===== src/rtl/counter_scheduler.sv =====
// counter_scheduler: round-robin time-sharing of one up-counter among NREQ requesters
module counter_scheduler #(
    parameter int NREQ  = 4,
    parameter int WIDTH = 8
) (
    input  logic                  clk,
    input  logic                  reset,
    input  logic [NREQ-1:0]       req,
    input  logic [NREQ*WIDTH-1:0] len,
    output logic [NREQ-1:0]       gnt,
    output logic [NREQ-1:0]       done,
    output logic                  busy,
    output logic                  cnt_reset,
    output logic                  cnt_enable,
    input  logic [WIDTH-1:0]      cnt_value
);
    localparam int IW = $clog2(NREQ);

    typedef enum logic [1:0] {IDLE, CLEAR, RUN, DONE} state_t;

    state_t           state, state_nx;
    logic [IW-1:0]    ptr, owner, pick, cand;
    logic [WIDTH-1:0] len_q;
    logic [WIDTH-1:0] len_a [NREQ];
    logic [NREQ-1:0]  owner_oh;
    logic             found;

    for (genvar g = 0; g < NREQ; g++) begin : g_len
        assign len_a[g] = len[g*WIDTH +: WIDTH];
    end

    assign owner_oh = NREQ'(1) << owner;

    // round-robin search starting just after the previous winner, wrapping once
    always_comb begin
        found = 1'b0;
        pick  = ptr;
        cand  = '0;
        for (int k = 1; k <= NREQ; k++) begin
            cand = IW'((int'(ptr) + k) % NREQ);
            if (!found && req[cand]) begin
                found = 1'b1;
                pick  = cand;
            end
        end
    end

    // state register plus owner/length latch taken at arbitration
    always_ff @(posedge clk) begin
        if (reset) begin
            state <= IDLE;
            ptr   <= IW'(NREQ - 1);
            owner <= '0;
            len_q <= '0;
        end else begin
            state <= state_nx;
            if (state == IDLE && found) begin
                ptr   <= pick;
                owner <= pick;
                len_q <= len_a[pick];
            end
        end
    end

    // next state: an owner dropping req in CLEAR/RUN aborts without a done pulse
    always_comb begin
        state_nx = state;
        unique case (state)
            IDLE:    state_nx = found ? CLEAR : IDLE;
            CLEAR:   state_nx = !req[owner] ? IDLE : (len_q == '0 ? DONE : RUN);
            RUN:     state_nx = !req[owner] ? IDLE : (cnt_value == len_q - 1'b1 ? DONE : RUN);
            DONE:    state_nx = IDLE;
            default: state_nx = IDLE;
        endcase
    end

    // Moore outputs; the counter is also cleared while reset is held
    always_comb begin
        busy       = state != IDLE;
        gnt        = busy ? owner_oh : '0;
        done       = state == DONE ? owner_oh : '0;
        cnt_reset  = reset || state == CLEAR;
        cnt_enable = state == RUN;
    end
endmodule

===== config.mk =====
export PLATFORM = asap7
export DESIGN_NAME = counter_scheduler
export DESIGN_NICKNAME = d
export VERILOG_FILES = /design/src/rtl/counter_scheduler.sv
export SDC_FILE = /design/constraint.sdc
export NUM_CORES = 1
export LEC_CHECK = 0
export ABC_AREA = 1
export BUFFER_PORTS_ARGS = -buffer_cell BUFx2_ASAP7_75t_R
export CAP_MARGIN = 40
export CELL_PAD_IN_SITES_DETAIL_PLACEMENT = 0
export CELL_PAD_IN_SITES_GLOBAL_PLACEMENT = 1
export CORE_MARGIN = 2
export CORE_UTILIZATION = 40
export CORNER = TC
export CTS_CLUSTER_DIAMETER = 20
export DETAILED_ROUTE_END_ITERATION = 10
export PLACE_DENSITY = 0.93
export SETUP_SLACK_MARGIN = 2.0
export SYNTH_ARGS = -nofsm -noshare
export SYNTH_HDL_FRONTEND = slang
export SYNTH_SLANG_ARGS = --single-unit

===== constraint.sdc =====
# times in ps, capacitances in fF
create_clock -name clk -period 400 [get_ports clk]
set_clock_uncertainty 10 [all_clocks]
set_input_delay 20 -clock clk [delete_from_list [all_inputs] [get_ports clk]]
set_output_delay 20 -clock clk [all_outputs]
set_load 1 [all_outputs]

===== asap7_excerpts/config.mk =====
# Excerpt of asap7/config.mk
# A value set with ?= is a default, which the design's own settings replace.
export DONT_USE_CELLS          = *x1p*_ASAP7* *xp*_ASAP7*
export DONT_USE_CELLS          += SDF* ICG*
export IO_PLACER_H             ?= M4
export IO_PLACER_V             ?= M5
export PLACE_DENSITY ?= 0.60
export MIN_ROUTING_LAYER       ?= M2
export MIN_CLK_ROUTING_LAYER   ?= M4
export MAX_ROUTING_LAYER       ?= M7

===== asap7_excerpts/tech.lef =====
# Excerpt of asap7/lef/asap7_tech_1x_201209.lef
LAYER M1
  TYPE ROUTING ;
  DIRECTION VERTICAL ;
  PITCH 0.036 ;
  WIDTH 0.018 ;
END M1
LAYER M2
  TYPE ROUTING ;
  DIRECTION HORIZONTAL ;
  WIDTH 0.018 ;
  PITCH 0.045 0.036 ;
END M2
LAYER M3
  TYPE ROUTING ;
  DIRECTION VERTICAL ;
  PITCH 0.036 ;
  WIDTH 0.018 ;
END M3
LAYER M4
  TYPE ROUTING ;
  DIRECTION HORIZONTAL ;
  PITCH 0.048 ;
  WIDTH 0.024 ;
END M4
LAYER M5
  TYPE ROUTING ;
  DIRECTION VERTICAL ;
  PITCH 0.048 ;
  WIDTH 0.024 ;
END M5
LAYER M6
  TYPE ROUTING ;
  DIRECTION HORIZONTAL ;
  PITCH 0.064 ;
  WIDTH 0.032 ;
END M6
LAYER M7
  TYPE ROUTING ;
  DIRECTION VERTICAL ;
  PITCH 0.064 ;
  WIDTH 0.032 ;
  TYPE ROUTING ;
  DIRECTION VERTICAL ;
END M7
# Excerpt of asap7/lef/asap7sc7p5t_28_R_1x_220121a.lef
SITE asap7sc7p5t
  CLASS CORE ;
  SIZE 0.054 BY 0.270 ;
END asap7sc7p5t

===== asap7_excerpts/setRC.tcl =====
# Excerpt of asap7/setRC.tcl
# Resistance in kohm and capacitance in fF, per um of wire. Final timing uses extracted values instead.
set_layer_rc -layer M2 -resistance 4.62311E-02 -capacitance 1.84542E-01
set_layer_rc -layer M3 -resistance 3.63251E-02 -capacitance 1.53955E-01
set_layer_rc -layer M4 -resistance 2.03083E-02 -capacitance 1.89434E-01
set_layer_rc -layer M5 -resistance 1.93005E-02 -capacitance 1.71593E-01
set_layer_rc -layer M6 -resistance 1.18619E-02 -capacitance 1.76146E-01
set_layer_rc -layer M7 -resistance 1.25311E-02 -capacitance 1.47030E-01
set_wire_rc -signal -resistance 3.23151E-02 -capacitance 1.73323E-01
set_wire_rc -clock -resistance 5.13971E-02 -capacitance 1.44549E-01

===== asap7_excerpts/cells.lib =====
/* Excerpt of the cell library that the flow read, with its values unchanged. It holds, for a
   selection of cell families, the type with the most instances after synthesis of run 1. Some cells
   of the worst setup path after layout of run 1 are included. Delay tables are given for some arcs
   of that path, cut to the rows and columns near its slews and loads. Where several tables fit an
   arc's edges, the slowest sets its delay; tables that set no delay on this path are left out. The
   other tables are samples, cut to their first index points. Units and nominal conditions, the same
   in each file, are given once. Everything else is left out. */
/* asap7/lib/NLDM/asap7sc7p5t_AO_RVT_TT_nldm_211120.lib.gz */
library (asap7sc7p5t_AO_RVT_TT_nldm_211120) {
  delay_model : table_lookup;
  capacitive_load_unit (1,ff);
  leakage_power_unit : "1pW";
  time_unit : "1ps";
  voltage_unit : "1V";
  nom_temperature : 25;
  nom_voltage : 0.7;
  operating_conditions (PVT_0P7V_25C) {
    process : 1;
    temperature : 25;
    voltage : 0.7;
  }
  lu_table_template (delay_template_7x7_x1) {
    variable_1 : input_net_transition;
    variable_2 : total_output_net_capacitance;
  }
  power_lut_template (power_template_7x7_x1) {
    variable_1 : input_transition_time;
    variable_2 : total_output_net_capacitance;
  }
  cell (AOI21x1_ASAP7_75t_R) {
    area : 0.11664;
    leakage_power () {
      value : 126.959;
    }
    pin (Y) {
      direction : output;
      function : "(!A1 * !B) + (!A2 * !B)";
      timing () {
        related_pin : "A2";
        timing_sense : negative_unate;
        timing_type : combinational;
        cell_rise (delay_template_7x7_x1) {
          index_1 ("10, 20, 40");
          index_2 ("0.36, 0.72");
          values ( \
            "10.205, 11.6247", \
            "12.4691, 14.1163", \
            "15.6743, 17.6764" \
          );
        }
      }
      internal_power () {
        related_pin : "B";
        when : "(!A1 * !A2)";
        rise_power (power_template_7x7_x1) {
          index_1 ("5, 10, 20");
          index_2 ("0.36, 0.72, 1.44");
          values ( \
            "0.253657, 0.257604, 0.26242", \
            "0.247912, 0.252821, 0.257262", \
            "0.24765, 0.247589, 0.24913" \
          );
        }
      }
    }
    pin (A1) {
      direction : input;
      capacitance : 1.11252;
    }
    pin (A2) {
      direction : input;
      capacitance : 0.963289;
    }
    pin (B) {
      direction : input;
      capacitance : 1.13437;
    }
  }
}
/* asap7/lib/NLDM/asap7sc7p5t_INVBUF_RVT_TT_nldm_220122.lib.gz */
library (asap7sc7p5t_INVBUF_RVT_TT_nldm_211120) {
  lu_table_template (delay_template_7x7_x1) {
    variable_1 : input_net_transition;
    variable_2 : total_output_net_capacitance;
  }
  cell (BUFx3_ASAP7_75t_R) {
    area : 0.08748;
    pin (Y) {
      direction : output;
      function : "A";
      timing () {
        related_pin : "A";
        timing_sense : positive_unate;
        timing_type : combinational;
        cell_rise (delay_template_7x7_x1) {
          index_1 ("40, 80, 160");
          index_2 ("5.76, 11.52");
          values ( \
            "32.3295, 40.228", \
            "39.5581, 47.4627", \
            "49.3642, 57.2867" \
          );
        }
      }
    }
    pin (A) {
      direction : input;
      capacitance : 0.62959;
    }
  }
  cell (INVx1_ASAP7_75t_R) {
    area : 0.04374;
    leakage_power () {
      value : 51.1588;
    }
    pin (Y) {
      direction : output;
      function : "!A";
      timing () {
        related_pin : "A";
        timing_sense : negative_unate;
        timing_type : combinational;
        cell_rise (delay_template_7x7_x1) {
          index_1 ("20, 40, 80");
          index_2 ("0.72, 1.44, 2.88");
          values ( \
            "11.5932, 15.2686, 21.1646", \
            "15.6899, 20.6986, 28.2361", \
            "21.0838, 28.1233, 38.7407" \
          );
        }
      }
    }
    pin (A) {
      direction : input;
      capacitance : 0.619928;
    }
  }
}
/* asap7/lib/NLDM/asap7sc7p5t_OA_RVT_TT_nldm_211120.lib.gz */
library (asap7sc7p5t_OA_RVT_TT_nldm_211120) {
  lu_table_template (delay_template_7x7_x1) {
    variable_1 : input_net_transition;
    variable_2 : total_output_net_capacitance;
  }
  power_lut_template (power_template_7x7_x1) {
    variable_1 : input_transition_time;
    variable_2 : total_output_net_capacitance;
  }
  cell (OAI21x1_ASAP7_75t_R) {
    area : 0.11664;
    leakage_power () {
      value : 140.085;
    }
    pin (Y) {
      direction : output;
      function : "(!A1 * !A2) + (!B)";
      timing () {
        related_pin : "B";
        timing_sense : negative_unate;
        timing_type : combinational;
        when : "(!A1 * A2)";
        cell_fall (delay_template_7x7_x1) {
          index_1 ("40, 80, 160");
          index_2 ("0.72, 1.44, 2.88");
          values ( \
            "15.9785, 19.4435, 25.0625", \
            "20.6534, 25.3402, 32.9824", \
            "26.772, 32.9743, 43.1117" \
          );
        }
      }
      internal_power () {
        related_pin : "B";
        when : "(!A1 * A2)";
        rise_power (power_template_7x7_x1) {
          index_1 ("5, 10");
          index_2 ("0.72, 1.44");
          values ( \
            "0.340016, 0.343668", \
            "0.330112, 0.336726" \
          );
        }
      }
    }
    pin (A1) {
      direction : input;
      capacitance : 1.1124;
    }
    pin (A2) {
      direction : input;
      capacitance : 0.952497;
    }
    pin (B) {
      direction : input;
      capacitance : 1.25069;
    }
  }
}
/* asap7/lib/NLDM/asap7sc7p5t_SIMPLE_RVT_TT_nldm_211120.lib.gz */
library (asap7sc7p5t_SIMPLE_RVT_TT_nldm_211120) {
  lu_table_template (delay_template_7x7_x1) {
    variable_1 : input_net_transition;
    variable_2 : total_output_net_capacitance;
  }
  cell (NAND2x1_ASAP7_75t_R) {
    area : 0.08748;
    leakage_power () {
      value : 91.2355;
    }
    pin (Y) {
      direction : output;
      function : "(!A) + (!B)";
      timing () {
        related_pin : "B";
        timing_sense : negative_unate;
        timing_type : combinational;
        cell_fall (delay_template_7x7_x1) {
          index_1 ("10, 20");
          index_2 ("0.72, 1.44");
          values ( \
            "8.14373, 10.2745", \
            "10.2158, 13.1088" \
          );
        }
      }
    }
    pin (A) {
      direction : input;
      capacitance : 0.990183;
    }
    pin (B) {
      direction : input;
      capacitance : 0.990331;
    }
  }
  cell (NOR2x1_ASAP7_75t_R) {
    area : 0.08748;
    leakage_power () {
      value : 82.0628;
    }
    pin (Y) {
      direction : output;
      function : "(!A * !B)";
    }
    pin (A) {
      direction : input;
      capacitance : 1.00136;
    }
    pin (B) {
      direction : input;
      capacitance : 1.01718;
    }
  }
  cell (NOR3x1_ASAP7_75t_R) {
    area : 0.16038;
    pin (Y) {
      direction : output;
      function : "(!A * !B * !C)";
      timing () {
        related_pin : "A";
        timing_sense : negative_unate;
        timing_type : combinational;
        cell_fall (delay_template_7x7_x1) {
          index_1 ("40, 80");
          index_2 ("0.72, 1.44, 2.88");
          values ( \
            "17.0193, 21.0426, 27.5127", \
            "22.5826, 27.9896, 36.6271" \
          );
        }
      }
    }
    pin (A) {
      direction : input;
      capacitance : 1.31584;
    }
    pin (B) {
      direction : input;
      capacitance : 1.27821;
    }
    pin (C) {
      direction : input;
      capacitance : 1.2352;
    }
  }
}

After elaboration in Yosys (flattened, before gate mapping)
Cells that the tools add are included.
{"block": "totals", "inputBits": 46, "elab_cells": 61, "output_inout_bits": 11, "register_bits": 14}
{"block": "op_classes", "n_reduce_logical": 11, "n_shift": 1, "order_cmp": 6, "bitwise": 1, "add_sub_neg": 5, "n_eq_ne": 4, "mux": 29}
{"op": "$bmux W8 S2", "n": 1}
{"op": "$mux W8", "n": 2}
{"op": "$lt A2 B3 Y1 const B", "n": 5}
{"op": "$mux W1", "n": 12}
{"op": "$mux W2", "n": 6}
{"op": "$bmux W1 S2", "n": 5}
{"op": "$eq A8 B8 Y1", "n": 1}
{"op": "$logic_not A8 Y1", "n": 1}
{"op": "$mux W4", "n": 2}
{"op": "$pmux W2 S4", "n": 1}
{"op": "$sub A8 B1 Y8 const B", "n": 1}
{"op": "$add A2 B1 Y2 const B", "n": 2}
{"op": "$add A2 B2 Y2 const B", "n": 2}
{"op": "$eq A2 B2 Y1 const B", "n": 2}
{"op": "$logic_and A1 B1 Y1", "n": 4}
{"op": "$shl A1 B2 Y4 const A", "n": 1}
{"op": "$ge A3 B3 Y1 const B", "n": 1}
{"op": "$logic_not A1 Y1", "n": 3}
{"op": "$not A2 Y3", "n": 1}
{"op": "$eq A2 B1 Y1 const B", "n": 1}
{"op": "$logic_not A2 Y1", "n": 1}
{"op": "$reduce_bool A2 Y1", "n": 1}
{"op": "$logic_or A1 B1 Y1", "n": 1}

Logic depth before layout (Yosys ltp)
Gate-level depths: netlist of run 1.
{"block": "logic_depth", "word_depth": 17, "mapped_depth": 11, "depth_no_buf": 10}

Worst setup path before layout of run 1
Ideal clock, no wire load.
{"block": "synth_path", "path_kind": "flip-flop to flip-flop", "from": "register ptr[0]", "to": "register len_q[7]", "path_stages_with_launch": 12, "t_required_ps": 369.1, "setup_time_ps": 20.9, "arrival_time_ps": 307.5, "period_less_slack_ps": 338.4, "slack_ps": 61.6, "path_buffers": 2, "path_cell_list": "DFFHQNx1 BUFx12f XNOR2x1 OAI21x1 NAND2x2 INVx3 AOI21x1 BUFx6f OAI21x1 NAND2x1 AOI21x1 AOI21x1"}
{"block": "synth_between", "elab_chain_cells": 17, "elab_cells_between_ends": 31, "cone_classes": "add/sub (4); mux (19); bitwise (1); reduce/logical (7)"}
{"element": "from (decl)", "line": "22", "text": "logic [IW-1:0] ptr, owner, pick, cand;"}
{"element": "from (signal assigned)", "line": "52", "text": "ptr <= IW'(NREQ - 1);"}
{"element": "from (signal assigned)", "line": "58", "text": "ptr <= pick;"}
{"element": "$add A2 B1 Y2", "line": "40", "text": "cand = IW'((int'(ptr) + k) % NREQ);"}
{"element": "$bmux W1 S2", "line": "41", "text": "if (!found && req[cand]) begin"}
{"element": "$mux W1 (implied by the code)", "line": "41"}
{"element": "$mux W1", "line": "41"}
{"element": "$logic_not A1 Y1", "line": "41"}
{"element": "$logic_and A1 B1 Y1", "line": "41"}
{"element": "$mux W1", "line": "41"}
{"element": "$logic_not A1 Y1", "line": "41"}
{"element": "$logic_and A1 B1 Y1", "line": "41"}
{"element": "$mux W1", "line": "41"}
{"element": "$logic_not A1 Y1", "line": "41"}
{"element": "$logic_and A1 B1 Y1", "line": "41"}
{"element": "$mux W2", "line": "41"}
{"element": "$not A2 Y3 (implied by the code)", "line": "60", "text": "len_q <= len_a[pick];"}
{"element": "$bmux W8 S2", "line": "60"}
{"element": "$mux W8 (implied by the code) (2 in a row)", "line": "60"}
{"element": "to (signal assigned)", "line": "60"}
{"element": "to (decl)", "line": "23", "text": "logic [WIDTH-1:0] len_q;"}
Parallel ways exist; a longest one is shown, timed or not. The select of a mux whose other input is x is not followed.
A chain may end at the register's enable or synchronous reset.

Final worst setup path of run 1
{"block": "layout_path", "from": "register ptr[0]", "to": "register len_q[6]"}
The elaborated chain is that of the path after synthesis.

Use of the excerpt's cells after synthesis of run 1
{"cell_type": "OAI21x1", "n": 31, "total_area_um2": 3.616}
{"cell_type": "NAND2x1", "n": 27, "total_area_um2": 2.362}
{"cell_type": "AOI21x1", "n": 23, "total_area_um2": 2.683}
{"cell_type": "NOR2x1", "n": 20, "total_area_um2": 1.750}
{"cell_type": "INVx1", "n": 20, "total_area_um2": 0.875}
{"cell_type": "NOR3x1", "n": 1, "total_area_um2": 0.160}
{"cell_type": "BUFx3", "n": 1, "total_area_um2": 0.087}
{"cell_type": "types not in the excerpt (22)", "n": 101, "total_area_um2": 13.778}
{"cell_type": "all cells", "n": 224, "total_area_um2": 25.311}

Worst setup path after layout of run 1, arc by arc
Loads are pin plus wire capacitance. Wire resistance can move a delay away from a plain table lookup.
{"block": "layout_launch", "path_kind": "flip-flop to flip-flop", "launch_clk_at_ps": 43.8}
{"cell_type": "DFFHQNx1", "arc": "CLK->QN", "edges": "rise->rise", "wire_delay_in_ps": 0.0, "input_slew_ps": 28.2, "fanout": 4, "output_load_fF": 4.17, "cell_delay_ps": 72.7}
{"cell_type": "BUFx3", "arc": "A->Y", "edges": "rise->rise", "wire_delay_in_ps": 0.2, "input_slew_ps": 49.2, "fanout": 8, "output_load_fF": 8.56, "cell_delay_ps": 37.4}
{"cell_type": "XNOR2x1", "arc": "B->Y", "edges": "rise->rise", "wire_delay_in_ps": 0.5, "input_slew_ps": 31.2, "fanout": 3, "output_load_fF": 3.11, "cell_delay_ps": 31.0}
{"cell_type": "OAI21x1", "arc": "B->Y", "edges": "rise->fall", "wire_delay_in_ps": 0.3, "input_slew_ps": 45.0, "fanout": 2, "output_load_fF": 2.76, "cell_delay_ps": 25.5}
{"cell_type": "NAND2x2", "arc": "B->Y", "edges": "fall->rise", "wire_delay_in_ps": 0.2, "input_slew_ps": 29.6, "fanout": 8, "output_load_fF": 8.27, "cell_delay_ps": 31.1}
{"cell_type": "NOR3x1", "arc": "A->Y", "edges": "rise->fall", "wire_delay_in_ps": 0.6, "input_slew_ps": 45.2, "fanout": 2, "output_load_fF": 1.86, "cell_delay_ps": 23.9}
{"cell_type": "INVx1", "arc": "A->Y", "edges": "fall->rise", "wire_delay_in_ps": 0.1, "input_slew_ps": 32.2, "fanout": 1, "output_load_fF": 1.08, "cell_delay_ps": 16.3}
{"cell_type": "NAND2x1", "arc": "B->Y", "edges": "rise->fall", "wire_delay_in_ps": 0.1, "input_slew_ps": 18.3, "fanout": 1, "output_load_fF": 1.02, "cell_delay_ps": 11.0}
{"cell_type": "OAI21x1", "arc": "A2->Y", "edges": "fall->rise", "wire_delay_in_ps": 0.1, "input_slew_ps": 12.4, "fanout": 9, "output_load_fF": 10.35, "cell_delay_ps": 49.2}
{"cell_type": "AOI21x1", "arc": "A1->Y", "edges": "rise->fall", "wire_delay_in_ps": 1.2, "input_slew_ps": 99.5, "fanout": 1, "output_load_fF": 1.21, "cell_delay_ps": 25.4}
{"cell_type": "AOI21x1", "arc": "A2->Y", "edges": "fall->rise", "wire_delay_in_ps": 0.1, "input_slew_ps": 29.2, "fanout": 1, "output_load_fF": 0.64, "cell_delay_ps": 15.3}
{"block": "layout_path_end", "arrival_time_ps": 386.1, "t_required_ps": 420.9, "slack_ps": 34.7}

==> flow_summary.toml, run 1 <==
[route]
ant_nets = 0
routed-wl-m3_um = 223
routed_wl_um = 548
m4RoutedLength_um = 50
routed-via-count = 2024
drtIter0Drc = 10
drc = 0
wl_per_cell_um = 1.607
wirelength_m2_um = 227
via_per_inst = 5.935
dr.pass1.iters = 4

[flow_run]
drv_cap = 0

[sta]
slew_violations = 0
maxSlewHeadroom_pct = 68.92
hold_violations = 0
min_period_ps = 365.3
rsz0062_at_grt = "no"
fmax_ghz = 2.738
worst_pin_slew_ps = 99.47
setup_viol = 0
fin_tns_setup_ps = 0
holdWs_ps = 1.740
min_period_over_period_pct = 91.31

[hold_path]
hold_path_class = "input port to register"
hp-start = "len[31]"
holdPathEnd = "len_q[7]"
min_path_cells = 5

[placed_design]
dp_hpwl_um = 475.9
place_congestion = 0.5352
dpl_cell_area_um2 = 30.47
io_buffers = 56

[setup_path]
worst-r2r-setup-slack_ps = 35
cp_max_fo = 9
cp-start-kind = "register"
cp.arrival_ps = 386
worstPathRequired_ps = 421
worst_r2r_endpoint = "len_q[6]"
criticalPathCategory = "register to register"
r2r_start = "ptr[0]"
reg2reg_depth = 10
crit_path_end_kind = "register"

[floorplan]
pin_count = 57
coreArea_um2 = 59.60
die_w_um = 11.95
start_util_pct = 42.47
die_h_um = 11.95
die-area_um2 = 142.9
fp-row-count = 28

[synthesis]
syn-cell-area_um2 = 25.31
synth_fp_nets = 270
synth_cells = 224
synth.distinct_cells = 29
synth_area_leader_cell = "DFFHQNx1"
post-synth-top-area-fraction_pct = 16.13
synth_seq_cells = 14
synth_top_cells_by_area = "DFFHQNx1, OAI21x1, AOI21x1"
syn_avg_cell_area_um2 = 0.1130
ys_warn_count = 1
ys_seq_area_share_pct = 16.13

[clocking]
numCtsBuffers = 3
clk_path_buf_depth = 2
cts-htree-levels = 1
clk_pin_slew_ps = 28
clk_latency_ps = 44
numClockSinks = 14
cts_tree = "built"
clockRootBuffer = "BUFx2"

[final_layout]
postLayoutCellArea_um2 = 31.10
area_growth_pct = 22.87
drive_gt1_share_pct = 39.65
final_cell_mix = "BUFx2, OAI21x1, NAND2x1, AOI21x1"
final_nets = 332
final_common_cell = "BUFx2"
diodes = 0
finish.utilization_pct = 52.18

[outcome]
status = "finished clean"

[global_routing]
gr-total-overflow = 0
grt_pass1_wl_um = 886
grt_max_degree = 22
first_global_vias = 1912
grt_usage_pct = 4.762

[power_and_ir_drop]
p_per_area_mw_per_mm2 = 18790
ir_worst_vdd_mv = 4.622
p_leak_nw = 23.69
[final cells by class]
type	count	area, um2
clock buffer	4	0.3353
sequential	14	4.082
inverter	22	1.006
fill	344	28.50
multi-input combinational	179	19.14
timing repair buffer	66	4.899
tap	56	1.633
[worst max-delay path: stages, from the launching register on]
cell and delay (ps):
DFFHQNx1 73, BUFx3 37, XNOR2x1 31, OAI21x1 26
NAND2x2 31, NOR3x1 24, INVx1 16, NAND2x1 11
OAI21x1 49, AOI21x1 25, AOI21x1 15
[Yosys cell counts (all sizes together)]
cell type,count
XOR2,7
BUF,9
OAI21,31
XNOR2,2
OA21,19
AOI21,23
OAI22,1
INV,22
AND4,2
DFFHQN,14
OR3,3
AND3,7
AND2,10
NAND3,4
NAND2,30
NOR3,1
NOR2,21
AO21,14
OR2,1
AOI211,3
[registers in the layout (all words and copies together) (netlist names)]
register,cells
ptr,2
state,2
len_q,8
owner,2
[report_power, final]
group          internal [W]  switching (W)
clock             0.0000123      0.0000143
combinational      0.000185       0.000281
sequential        0.0000710      0.0000206
total              0.000268       0.000316
[worst max path at each step]
stage / from / end / slack [ps] / cells past startpoint
4_1_cts: ptr[0] / len_q[6] / 35 / 10
2_1_floorplan: ptr[0] / len_q[7] / 62 / 11
5_1_grt: ptr[0] / len_q[5] / 19 / 10
3_3_place_gp: ptr[0] / len_q[7] / 43 / 10
3_5_place_dp: ptr[0] / len_q[6] / 36 / 10
6_report: ptr[0] / len_q[6] / 35 / 10
[through the flow]
stage               worst slack [ps]  instances  total power, W
floorplan                      61.59        224       0.0005192
global placement               42.83        333       0.0005554
detailed placement             36.16        333       0.0005596
CTS                            35.46        338       0.0005855
global route                   18.61        341       0.0006131
finish                         34.74        341       0.0005844
[cell families (layout without fill, tap and decap cells)]
| logic type | after synthesis | after routing | share of synthesized area [%] |
|---|---|---|---|
| AO/OA/AOI/OAI | 91 | 91 | 40.03 |
| buffers and inverters | 31 | 92 | 8.237 |
| flip-flops | 14 | 14 | 16.13 |
| XOR/XNOR | 9 | 9 | 5.818 |
| AND/OR/NAND/NOR | 79 | 79 | 29.78 |
[metal layers]
layer  vias to the layer above  global-route usage [%]  share of wire, %
M1                         874                       -                 -
M2                        1035                   10.49                41
M3                          84                   8.310                41
M4                          31                   1.943               9.1
M5                           0                   2.730               8.4
M6                           0                       0                 0
M7                           -                       0                 0
[what timing repair did]
item | CTS | global route
setup endpoints to repair | 0 | 0
hold buffers | 1 | 3
resized for setup | 0 | 0
setup buffers | 0 | 0
endpoints found under the hold margin | 2 | 2
Power figures use the tool's default switching activity.
==> inputs of run 2 (changes only) <==
ABC_AREA = not set   (was 1)
CORE_UTILIZATION = 37   (was 40)
PLACE_DENSITY = 0.92   (was 0.93)
==> flow_summary.toml, run 2 <==
[global_routing]
gr-total-overflow = 0
first_global_vias = 1487
grt_usage_pct = 4.351
grt_pass1_wl_um = 706
grt_max_degree = 18

[synthesis]
synth_top_cells_by_area = "DFFHQNx1, AO22x1, AND2x2"
synth_seq_cells = 14
syn-cell-area_um2 = 18.69
ys_async_sr_fraction_pct = 0
ys.flop_type = "DFFHQNx1"
synth_common_cells = "AND2x2, AO22x1, INVx1, DFFHQNx1, AND3x1"
syn_avg_cell_area_um2 = 0.1198
synth_cells = 156
synth.distinct_cells = 34
synth_area_leader_cell = "DFFHQNx1"
ys_warn_count = 1
post-synth-top-area-fraction_pct = 21.84
ys_seq_area_share_pct = 21.84
synth_fp_nets = 202

[route]
wl_per_cell_um = 1.700
m4RoutedLength_um = 62
drtIter0Drc = 19
routed_wl_um = 442
via_per_inst = 6.077
routed-via-count = 1580
ant_nets = 0
drc = 0
routed-wl-m3_um = 168
wirelength_m2_um = 185
dr.pass1.iters = 3

[final_layout]
final_cell_mix = "BUFx2, AND2x2, AO22x1, INVx1, DFFHQNx1"
area_growth_pct = 28.62
final_nets = 257
finish.utilization_pct = 50.74
multi_input_area_um2 = 13.37
largest_reg_flops = 8
regArea_um2 = 4.082
diodes = 0
regMostFlops = "len_q"
final_common_cell = "BUFx2"
fillerInstances = 275
drive_gt1_share_pct = 49.52

[clocking]
cts_tree = "built"
clockRootBuffer = "BUFx2"
hold_buffers = 0
clk_path_buf_depth = 2
clk_latency_ps = 43
postCtsSetupBuffers = 0
clk_pin_slew_ps = 27
ctsResizeCount = 0
cts-htree-levels = 1
numClockSinks = 14
numCtsBuffers = 3

[power_and_ir_drop]
p_leak_nw = 18.08
p_per_area_mw_per_mm2 = 10180
ir_worst_vdd_mv = 1.742

[floorplan]
coreArea_um2 = 47.39
die_w_um = 11.11
fp-row-count = 25
pin_count = 57
die_h_um = 11.11
die-area_um2 = 123.4
start_util_pct = 39.45

[sta]
slew_violations = 0
min_period_over_period_pct = 74.50
fin_tns_setup_ps = 0
setup_viol = 0
hold_violations = 0
fmax_ghz = 3.356
maxSlewHeadroom_pct = 68.25
worst_pin_slew_ps = 101.6
rsz0062_at_grt = "no"
min_period_ps = 298.0

[setup_path]
cp_cell_sequence = "NAND2x2 -> AO21x1 -> INVx1 -> AND3x2 -> AO222x2"
cp_slowest_cell = "DFFHQNx1"
cpPeakStageDelay_ps = 76
critPathBufInv = 1
worstPathRequired_ps = 427
cp-start-kind = "register"
cp_max_fo = 14
cp.arrival_ps = 325
crit_family = "compound AO/OA/AOI/OAI gates"
crit_path_end_kind = "register"
criticalPathCategory = "register to register"

[placed_design]
io_buffers = 56
dp_hpwl_um = 392.5
place_congestion = 0.5070

[outcome]
status = "finished clean"

[hold_path]
hold_path_class = "input port to register"

[flow_run]
drv_cap = 0
==> run 2: cell types whose count changed after synthesis, moves of 5 or more <==
cell     delta
AND2x2      +6
AND3x1      +5
AO221x1     +5
AO222x2     +5
AO22x1     +16
AOI21x1    -22
INVx1       -5
NAND2x1    -18
NOR2x1      -9
OA21x2     -17
OAI21x1    -30
==> run 2: path summary, 6_finish.rpt <==
kind	startpoint	end	slack [ps]	depth (start not counted)
worst max-delay path	state[1]	len_q[6]	102	5
worst min-delay path	reset	ptr[0]	1	2
worst max register to register	state[1]	len_q[6]	102	5
worst min register to register	ptr[1]	ptr[1]	68	2
==> run 2: per-stage QoR <==
step | hold slack [ps] | worst slack (ps) | instances | instance area (um2) | total power [W]
finish | 1.177 | 102.0 | 260 | 24.04 | 0.0002447
global route | 1.237 | 91.88 | 260 | 24.04 | 0.0002551
CTS | 0.6802 | 102.7 | 260 | 24.04 | 0.0002458
detailed placement | 50.86 | 104.3 | 256 | 23.71 | 0.0002218
global placement | 50.77 | 107.1 | 256 | 23.71 | 0.0002212
floorplan | 40.42 | 136.4 | 156 | 18.69 | 0.0002018
==> run 2: layout make-up <==
| type | count | area share [%] |
|---|---|---|
| Inverter | 16 | 2.972 |
| Timing Repair Buffer | 56 | 16.98 |
| Sequential cell | 14 | 16.98 |
| Multi-Input combinational cell | 120 | 55.61 |
| Tap cell | 50 | 6.064 |
| Clock buffer | 4 | 1.395 |
==> run 2: layer usage <==
metal / track usage, % / vias up / part of all wire [%]
M3: 7.046 / 88 / 38
M2: 9.166 / 793 / 42
M6: 0 / 0 / 0
M7: 0 / - / 0
M5: 2.112 / 0 / 5.9
M1: - / 680 / -
M4: 3.229 / 19 / 14
==> run 2: cell families (layout without fill, tap and decap cells) <==
logic type               after synthesis  after routing  synth area share (%)
buffers and inverters                 22             76                 6.630
AND/OR/NAND/NOR                       65             65                 33.23
XOR/XNOR                               7              7                 6.084
flip-flops                            14             14                 21.84
adder cells (fa/ha/maj)                1              1                0.7020
AO/OA/AOI/OAI                         47             47                 31.51
==> run 2: where the power goes <==
part | internal [W] | total, W | switching [W] | leakage, nW
combinational | 0.0000764 | 0.000139 | 0.0000627 | 14.6
clock | 0.0000122 | 0.0000254 | 0.0000132 | 0.341
sequential | 0.0000619 | 0.0000801 | 0.0000182 | 3.15
==> inputs of run 3 (changes only) <==
clock period = 280 ps   (was 400 ps; I/O delays follow)
==> flow_summary.toml, run 3 (synthesis gave the netlist of run 2 again) <==
[outcome]
status = "finished clean"

[route]
highest_layer = "M5"
routed-via-count = 1659
ant_nets = 0
wirelength_m2_um = 178
drc = 0
m4RoutedLength_um = 72
routed-wl-m3_um = 196
via_per_inst = 6.144
drtIter0Drc = 51
routed_wl_um = 474
dr.pass1.iters = 4
wl_per_cell_um = 1.756

[final_layout]
final_cell_mix = "BUFx2, AND2x2, AO22x1, INVx1, DFFHQNx1"
area_growth_pct = 33.23
fillerInstances = 291
final_common_cell = "BUFx2"
largest_reg_flops = 8
drive_gt1_share_pct = 51.82
diodes = 0
final_nets = 267
regMostFlops = "len_q"
fin_cells = 270

[setup_path]
criticalPathCategory = "register to register"
worstPathRequired_ps = 303
crit_path_end_kind = "register"
cp_max_fo = 5
cp-start-kind = "register"
cp.arrival_ps = 289

[floorplan]
coreArea_um2 = 47.39
die_w_um = 11.11
pin_count = 57
die_h_um = 11.11
fp-row-count = 25
start_util_pct = 39.45
die-area_um2 = 123.4

[sta]
min_period_over_period_pct = 94.89
slew_violations = 0
layout_setup_ws_ps = 14.31
hold_violations = 0
fin_tns_setup_ps = 0
setup_viol = 0
min_period_ps = 265.7
holdWs_ps = 2.376
worst_pin_slew_ps = 86.16
fmax_ghz = 3.764
rsz0062_at_grt = "no"
maxSlewHeadroom_pct = 73.08

[clocking]
numClockSinks = 14
clk_pin_slew_ps = 26
hold_buffers = 1
postCtsSetupBuffers = 0
cts-htree-levels = 1
clk_path_buf_depth = 2
clk_latency_ps = 43
numCtsBuffers = 3
cts_tree = "built"
ctsResizeCount = 0
clockRootBuffer = "BUFx2"

[placed_design]
pre_cts_slack_ps = 11.36
dp_hpwl_um = 417.1
io_buffers = 56
dpl.cell_count = 265
place_congestion = 0.5063

[global_routing]
grt_pass1_wl_um = 744
grt_max_degree = 18
grt_usage_pct = 4.554
first_global_vias = 1583
gr-total-overflow = 0

[hold_path]
hold_path_class = "input port to register"

[power_and_ir_drop]
p_leak_nw = 19.35
p_per_area_mw_per_mm2 = 14720
ir_worst_vdd_mv = 3.229

[flow_run]
drv_cap = 0
[run 3: power breakdown]
part	leakage [nW]	internal, W	switching [W]
clock	0.341	0.0000175	0.0000196
sequential	3.15	0.0000883	0.0000202
combinational	15.9	0.000121	0.0000997
[run 3: final cells by class]
cell class                      count  area [um2]  share of cell area, %
Multi-Input combinational cell    120       13.37                  53.69
Timing Repair Buffer               66       4.943                  19.85
Sequential cell                    14       4.082                  16.39
Tap cell                           50       1.458                  5.855
Inverter                           16      0.7144                  2.869
Clock buffer                        4      0.3353                  1.347
[run 3: metrics by stage]
| step | total power, W | area [um2] | utilization (%) |
|---|---|---|---|
| after CTS | 0.0003675 | 24.90 | 52.55 |
| after global routing | 0.0003809 | 24.90 | 52.55 |
| final | 0.0003665 | 24.90 | 52.55 |
| after detailed placement | 0.0003323 | 24.49 | 51.69 |
| after floorplan | 0.0002882 | 18.69 | - |
| after global placement | 0.0003299 | 24.49 | 51.69 |
[run 3: final timing paths]
| path | startpoint | end | slack (ps) | cells past startpoint |
|---|---|---|---|---|
| worst min-delay path | len[8] | len_q[0] | 2 | 3 |
| worst max-delay path | len_q[1] | state[0] | 14 | 5 |
| worst min register to register | ptr[1] | ptr[1] | 68 | 2 |
| worst max register to register | len_q[1] | state[0] | 14 | 5 |
[run 3: metal layers]
| layer | track usage, % | vias to the layer above |
|---|---|---|
| M1 | - | 700 |
| M2 | 9.364 | 841 |
| M3 | 7.614 | 102 |
| M4 | 3.425 | 16 |
| M5 | 2.112 | 0 |
| M6 | 0 | 0 |
| M7 | 0 | - |
[run 3: critical path, stage by stage, from the launching register on]
cell      delay [ps]
DFFHQNx1          75
AND5x2            48
AND3x2            33
XNOR2x1           23
AND5x1            39
AO32x2            28
